[src/rtl/cgra_pkg.sv]
// Shared CGRA types: configuration word and data tokens used by the tile control path.
`default_nettype none

package cgra_pkg;

  localparam int CFG_W = 49;

  typedef struct packed {
    logic [5:0]      ctrl;
    logic            predicate;
    logic [3:0][2:0] fu_in;
    logic [7:0][2:0] outport;
    logic [5:0]      predicate_in;
  } CGRAConfig_6_4_6_8;

  typedef struct packed {
    logic [31:0] payload;
    logic        predicate;
    logic        bypass;
  } CGRAData_32_1_1;

  typedef struct packed {
    logic payload;
    logic predicate;
  } CGRAData_1_1;

  typedef enum logic [0:0] {
    ST_IDLE = 1'b0,
    ST_RUN  = 1'b1
  } seq_state_e;

endpackage

`default_nettype wire

[src/rtl/ctrl_mem_regfile.sv]
// Flop-based configuration store: one write port, one combinational read port,
// asynchronously cleared to all-zero words.
`default_nettype none

module ctrl_mem_regfile
  import cgra_pkg::*;
#(
  parameter int DEPTH  = 8,
  parameter int ADDR_W = $clog2(DEPTH)
) (
  input  logic              clk,
  input  logic              reset,
  input  logic              wr_en_i,
  input  logic [ADDR_W-1:0] wr_addr_i,
  input  CGRAConfig_6_4_6_8 wr_data_i,
  input  logic [ADDR_W-1:0] rd_addr_i,
  output CGRAConfig_6_4_6_8 rd_data_o
);

  CGRAConfig_6_4_6_8 mem_q [DEPTH];

  always_ff @(posedge clk or posedge reset) begin
    if (reset) begin
      for (int i = 0; i < DEPTH; i++) begin
        mem_q[i] <= '0;
      end
    end else if (wr_en_i) begin
      mem_q[wr_addr_i] <= wr_data_i;
    end
  end

  assign rd_data_o = mem_q[rd_addr_i];

endmodule

`default_nettype wire

[src/rtl/ctrl_mem_sequencer.sv]
// Per-tile configuration sequencer: loads config words while idle, then streams
// them in address order to the crossbar for a programmed number of iterations.
`default_nettype none

module ctrl_mem_sequencer
  import cgra_pkg::*;
#(
  parameter int CTRL_MEM_SIZE = 8,
  parameter int ADDR_W        = $clog2(CTRL_MEM_SIZE),
  parameter int ITER_W        = 8
) (
  input  logic              clk,
  input  logic              reset,
  input  logic              recv_wr__en,
  input  logic [ADDR_W-1:0] recv_wr__addr,
  input  CGRAConfig_6_4_6_8 recv_wr__msg,
  output logic              recv_wr__rdy,
  input  logic              start__en,
  input  logic [ADDR_W-1:0] start__last,
  input  logic [ITER_W-1:0] start__iters,
  output logic              start__rdy,
  input  logic              stop,
  output logic              send_ctrl__en,
  output CGRAConfig_6_4_6_8 send_ctrl__msg,
  input  logic              send_ctrl__rdy,
  output logic              busy,
  output logic              done
);

  seq_state_e        state_q, state_d;
  logic [ADDR_W-1:0] pc_q, pc_d;
  logic [ADDR_W-1:0] last_q, last_d;
  logic [ITER_W-1:0] rem_q, rem_d;
  logic              forever_q, forever_d;
  logic              done_q, done_d;
  logic              send_en;
  logic              wr_fire;

  assign wr_fire = recv_wr__en & (state_q == ST_IDLE);

  ctrl_mem_regfile #(
    .DEPTH  (CTRL_MEM_SIZE),
    .ADDR_W (ADDR_W)
  ) u_regfile (
    .clk       (clk),
    .reset     (reset),
    .wr_en_i   (wr_fire),
    .wr_addr_i (recv_wr__addr),
    .wr_data_i (recv_wr__msg),
    .rd_addr_i (pc_q),
    .rd_data_o (send_ctrl__msg)
  );

  always_ff @(posedge clk or posedge reset) begin
    if (reset) begin
      state_q   <= ST_IDLE;
      pc_q      <= '0;
      last_q    <= '0;
      rem_q     <= '0;
      forever_q <= 1'b0;
      done_q    <= 1'b0;
    end else begin
      state_q   <= state_d;
      pc_q      <= pc_d;
      last_q    <= last_d;
      rem_q     <= rem_d;
      forever_q <= forever_d;
      done_q    <= done_d;
    end
  end

  always_comb begin
    state_d   = state_q;
    pc_d      = pc_q;
    last_d    = last_q;
    rem_d     = rem_q;
    forever_d = forever_q;
    done_d    = 1'b0;
    send_en   = 1'b0;
    case (state_q)
      ST_IDLE: begin
        if (start__en) begin
          pc_d      = '0;
          last_d    = start__last;
          rem_d     = start__iters;
          forever_d = (start__iters == '0);
          state_d   = ST_RUN;
        end
      end
      ST_RUN: begin
        send_en = send_ctrl__rdy & ~stop;
        if (stop) begin
          state_d = ST_IDLE;
        end else if (send_en) begin
          if (pc_q == last_q) begin
            pc_d = '0;
            // Zero iterations means free-running: rem is never consumed.
            if (!forever_q) begin
              rem_d = rem_q - ITER_W'(1);
              if (rem_q == ITER_W'(1)) begin
                state_d = ST_IDLE;
                done_d  = 1'b1;
              end
            end
          end else begin
            pc_d = pc_q + ADDR_W'(1);
          end
        end
      end
      default: state_d = ST_IDLE;
    endcase
  end

  assign send_ctrl__en = send_en;
  assign busy          = (state_q == ST_RUN);
  assign recv_wr__rdy  = (state_q == ST_IDLE);
  assign start__rdy    = (state_q == ST_IDLE);
  assign done          = done_q;

endmodule

`default_nettype wire

[config.mk]
export PLATFORM = ihp-sg13g2
export DESIGN_NAME = ctrl_mem_sequencer
export DESIGN_NICKNAME = d
export VERILOG_FILES = /design/src/rtl/cgra_pkg.sv /design/src/rtl/ctrl_mem_regfile.sv /design/src/rtl/ctrl_mem_sequencer.sv
export SDC_FILE = /design/constraint.sdc
export NUM_CORES = 1
export LEC_CHECK = 0
export ABC_AREA = 1
export BUFFER_PORTS_ARGS = -buffer_cell sg13g2_buf_2
export CAP_MARGIN = 20
export CORE_ASPECT_RATIO = 0.5
export CORE_UTILIZATION = 54
export DETAILED_ROUTE_END_ITERATION = 8
export GPL_ROUTABILITY_DRIVEN = 0
export MAX_ROUTING_LAYER = Metal4
export PLACE_DENSITY = 0.78
export SYNTH_ARGS = -nofsm -noshare
export SYNTH_HDL_FRONTEND = slang
export SYNTH_SLANG_ARGS = --single-unit
[constraint.sdc]
create_clock -name clk -period 7.29 [get_ports clk]
set_clock_uncertainty 0.1 [all_clocks]
set_input_delay 0.729 -clock clk [delete_from_list [all_inputs] [get_ports clk]]
set_output_delay 0.729 -clock clk [all_outputs]
set_load 0.01 [all_outputs]
==> key figures <==
Outcome
  – Run status: finished clean

Place
  – Detail Placement HPWL: 50600 um
  – Cell Count Post-Placement: 2315
  – Port buffer count: 122
  – Minimum setup slack after placement: 4.40 ns

Clock tree
  – TritonCTS clock tree: done
  – Number of sinks on the clock net: 409
  – Postcts setup bufs: 0
  – Clock slew seen by the registers of the worst setup and hold paths: 0.02 ns
  – Total clock buffers created by CTS: 61
  – Source-to-sink clock delay at the later pin of the worst-skew pair: 0.29 ns
  – Number of buffers inserted for hold repair after clock tree synthesis: 0
  – # resized after CTS: 0
  – H-tree depth reported by CTS: 3
  – Buffer type at the clock tree root: sg13g2_buf_16
  – Bufs on Longest Clock Path: 3

Critical path
  – Cell seen most often among critical-path stages: sg13g2_buf_1
  – Startpoint of the most critical register-to-register path: busy$_DFF_PP0_
  – Slowest CP cell: sg13g2_nor2_1
  – Worst setup SP type: register
  – Slowest stage delay, CP: 0.30 ns
  – Element type at the critical path end: output pin
  – Data required time at the worst endpoint: 6.46 ns
  – Arrival time worst endpoint: 2.24 ns
  – Critical setup path kind: reg -> out
  – Cells along the critical path: buf_1 > nor2_1 > buf_1 > buf_1 > buf_1 > a22oi_1 > and2_1 > a22oi_1 > buf_2
  – Crit path max fanout: 8
  – CP startpoint: pc_q[0]$_DFFE_PP0P_
  – Register-to-register setup slack: 5.07 ns

Layout
  – Growth of design area from synthesis to finish: 9.14%
  – Total of fill cells in the finished design: 3175
  – Reg area: 0.0200 sq mm
  – Final nets: 2447
  – Share of cells above drive strength 1: 8.82%
  – Area used by multi-input combinational logic: 0.0119 sq mm
  – Antenna Cells: 0
  – Filler-free cell count of the finished design: 2382

STA
  – Final Max Slew Viols: 0
  – Number of max-fanout violations in the final report: 0
  – Worst Max-Slew Pin Slew: 0.394 ns
  – Unrepaired setup endpoints after global routing: no
  – Worst relative slew slack: 84.3%
  – Count of endpoints failing hold in the final timing report: 0
  – Number of setup violations in the final report: 0
  – Final Worst Setup Slack: 4.22 ns
  – Total Neg Setup Slack: 0 ns
  – Time the final worst path needs with I/O delays and setup: 3.07 ns
  – Final worst-path cycle share: 42.1%
  – Maximum operating frequency: 0.325 GHz

Min path
  – Class of the worst hold path: reg -> reg
  – Hold wc startpoint: u_regfile.mem_q[174]$_DFFE_PP0P_

Drt
  – Antenna Violating Nets Remaining: 0
  – Post-Route WL: 68200 um
  – DR pass1 iterations: 5
  – Via count of the routed design: 15.8k
  – Violation count after the first detailed-routing iteration: 996
  – Average routed wire per standard cell: 28.6 um
  – Remaining routing DRC violations: 0
  – Routed vias/inst: 6.62

Floorplan
  – Area of the die: 0.0864 sq mm
  – Die W: 399 um
  – Initial core utilization: 55.4%
  – Die extent in y: 217 um
  – Number of primary I/O pins: 123
  – Number of core rows: 47
  – Floorplan core area: 0.0645 sq mm
  – Taps Inserted: 0

Logic synthesis
  – Synthesized flop and latch total: 409
  – Gate count of the mapped netlist: 2080
  – Most repeated cell in the gate-level netlist after synthesis: sg13g2_dfrbpq_1
  – Netlist area before placement: 0.0357 sq mm
  – Area contributors post-synth: sg13g2_dfrbpq_1 56%, sg13g2_o21ai_1 9.4%, sg13g2_nand2_1 7.8%, sg13g2_a21oi_1 5.0%, sg13g2_nor2_1 3.0%
  – Area leader, netlist: sg13g2_dfrbpq_1
  – Synth cell count leaders: 409 x sg13g2_dfrbpq_1, 382 x sg13g2_nand2_1, 369 x sg13g2_o21ai_1
  – Share of the yosys chip area belonging to registers: 56.1%
  – Proportion of netlist area held by the largest area contributor: 56.1%
  – Leading register cell type out of synthesis: sg13g2_dfrbpq_1
  – Mean post-synth cell area: 17.2 sq um
  – Distinct cell type count of the synthesized netlist: 33
  – Total number of yosys warnings: 1
  – Net Count, Synth: 2149

Power and ir drop
  – Final Power: 7.62 mW
  – Total leakage power: 1870 nW
  – Worst voltage drop across the vdd grid: 4050 uV
  – Ratio of total power to cell area: 196 mW/mm^2

GRT
  – Metal4 capacity usage during global routing: 0.0926%
  – Routing layer with the top usage in global route: Metal2
  – Initial antenna violation count: 0
  – Pin count of the biggest net entering global routing: 9
  – Number of global-route vias before repair: 15.9k
  – Wire length of the first global-routing pass: 106000 um
  – Total gr overflow: 0
  – GRT Metal2 Usage: 24.7%
  – Global routing usage on Metal3: 16.0%
  – GRT Overall Usage: 13.8%

Flow run
  – Maximum capacitance violations: 0
[kinds of logic after synthesis]
family | count (synthesis) | synth area share [%]
multiplexers | 5 | 0.254
AND/OR/NAND/NOR | 673 | 14.7
buffers and inverters | 313 | 10.4
flip-flops | 409 | 56.1
AO/OA/AOI/OAI | 675 | 18.4
XOR/XNOR | 5 | 0.203
[routing by layer]
layer | up-vias | routed length (um) | part of all wire, %
Metal2 | 7495 | 35800 | 53
Metal3 | 376 | 30400 | 45
Metal5 | - | 0 | 0
Metal4 | 0 | 1980 | 2.9
Metal1 | 7904 | - | -
[per-stage QoR]
stage | utilization, % | area, sq um | hold WS (ns)
2_1_floorplan | - | 35700 | 0.165
3_3_place_gp | 55.8 | 35900 | 0.175
3_5_place_dp | 55.8 | 35900 | 0.179
4_1_cts | 60.4 | 38900 | 0.188
5_1_grt | 60.4 | 38900 | 0.195
6_report | 60.4 | 38900 | 0.184
[registers in the layout (all words and copies together), names as in the netlist]
signal and cells:
rem_q 8, pc_q 3, last_q 3, forever_q 1, u_regfile.mem_q 392, done 1
busy 1
[cell type report]
type,count,share of cell area (%)
clock buffers,66,7.69
multi-input cells,1358,30.7
clock inverters,1,0.0140
inverters,151,2.22
flip-flops and latches,409,51.4
repair buffers,397,7.97
[where the power goes]
part | internal, mW | total, mW | switching, mW
Combinational | 0.603 | 1.56 | 0.954
Clock | 1.31 | 1.98 | 0.661
Sequential | 3.86 | 4.08 | 0.220
[critical path: cells and delay by family (launching register included)]
family	cells	cell delay, ns
buffers and inverters	5	1.06
flip-flops	1	0.24
AO/OA/AOI/OAI	2	0.26
AND/OR/NAND/NOR	2	0.39
[placed cells by master, fill, tap and decap left out, drive strengths merged]
master | Yosys | layout
xnor2 | 5 | 5
nor2b | 27 | 27
and3 | 6 | 6
nor4 | 4 | 4
mux2 | 5 | 5
inv | 151 | 152
o21ai | 369 | 369
nor2 | 152 | 152
nand2 | 387 | 387
buf | 162 | 463
a221oi | 58 | 58
nand3 | 25 | 25
dfrbpq | 409 | 409
a21o | 10 | 10
nand2b | 47 | 47
nand3b | 1 | 1
and2 | 3 | 3
nand4 | 2 | 2
a22oi | 39 | 39
nor3 | 19 | 19
a21oi | 199 | 199
[worst paths after layout]
| kind | endpoint | depth (start not counted) |
|---|---|---|
| setup / recovery | send_ctrl__msg[38] | 9 |
| hold / removal | u_regfile.mem_q[174]$_DFFE_PP0P_ | 2 |
| setup reg to reg | u_regfile.mem_q[200]$_DFFE_PP0P_ | 9 |
| hold reg to reg | u_regfile.mem_q[174]$_DFFE_PP0P_ | 2 |
| max in group asynchronous | u_regfile.mem_q[84]$_DFFE_PP0P_ | 10 |
| min in group asynchronous | u_regfile.mem_q[153]$_DFFE_PP0P_ | 2 |
Power figures use the tool's default switching activity.
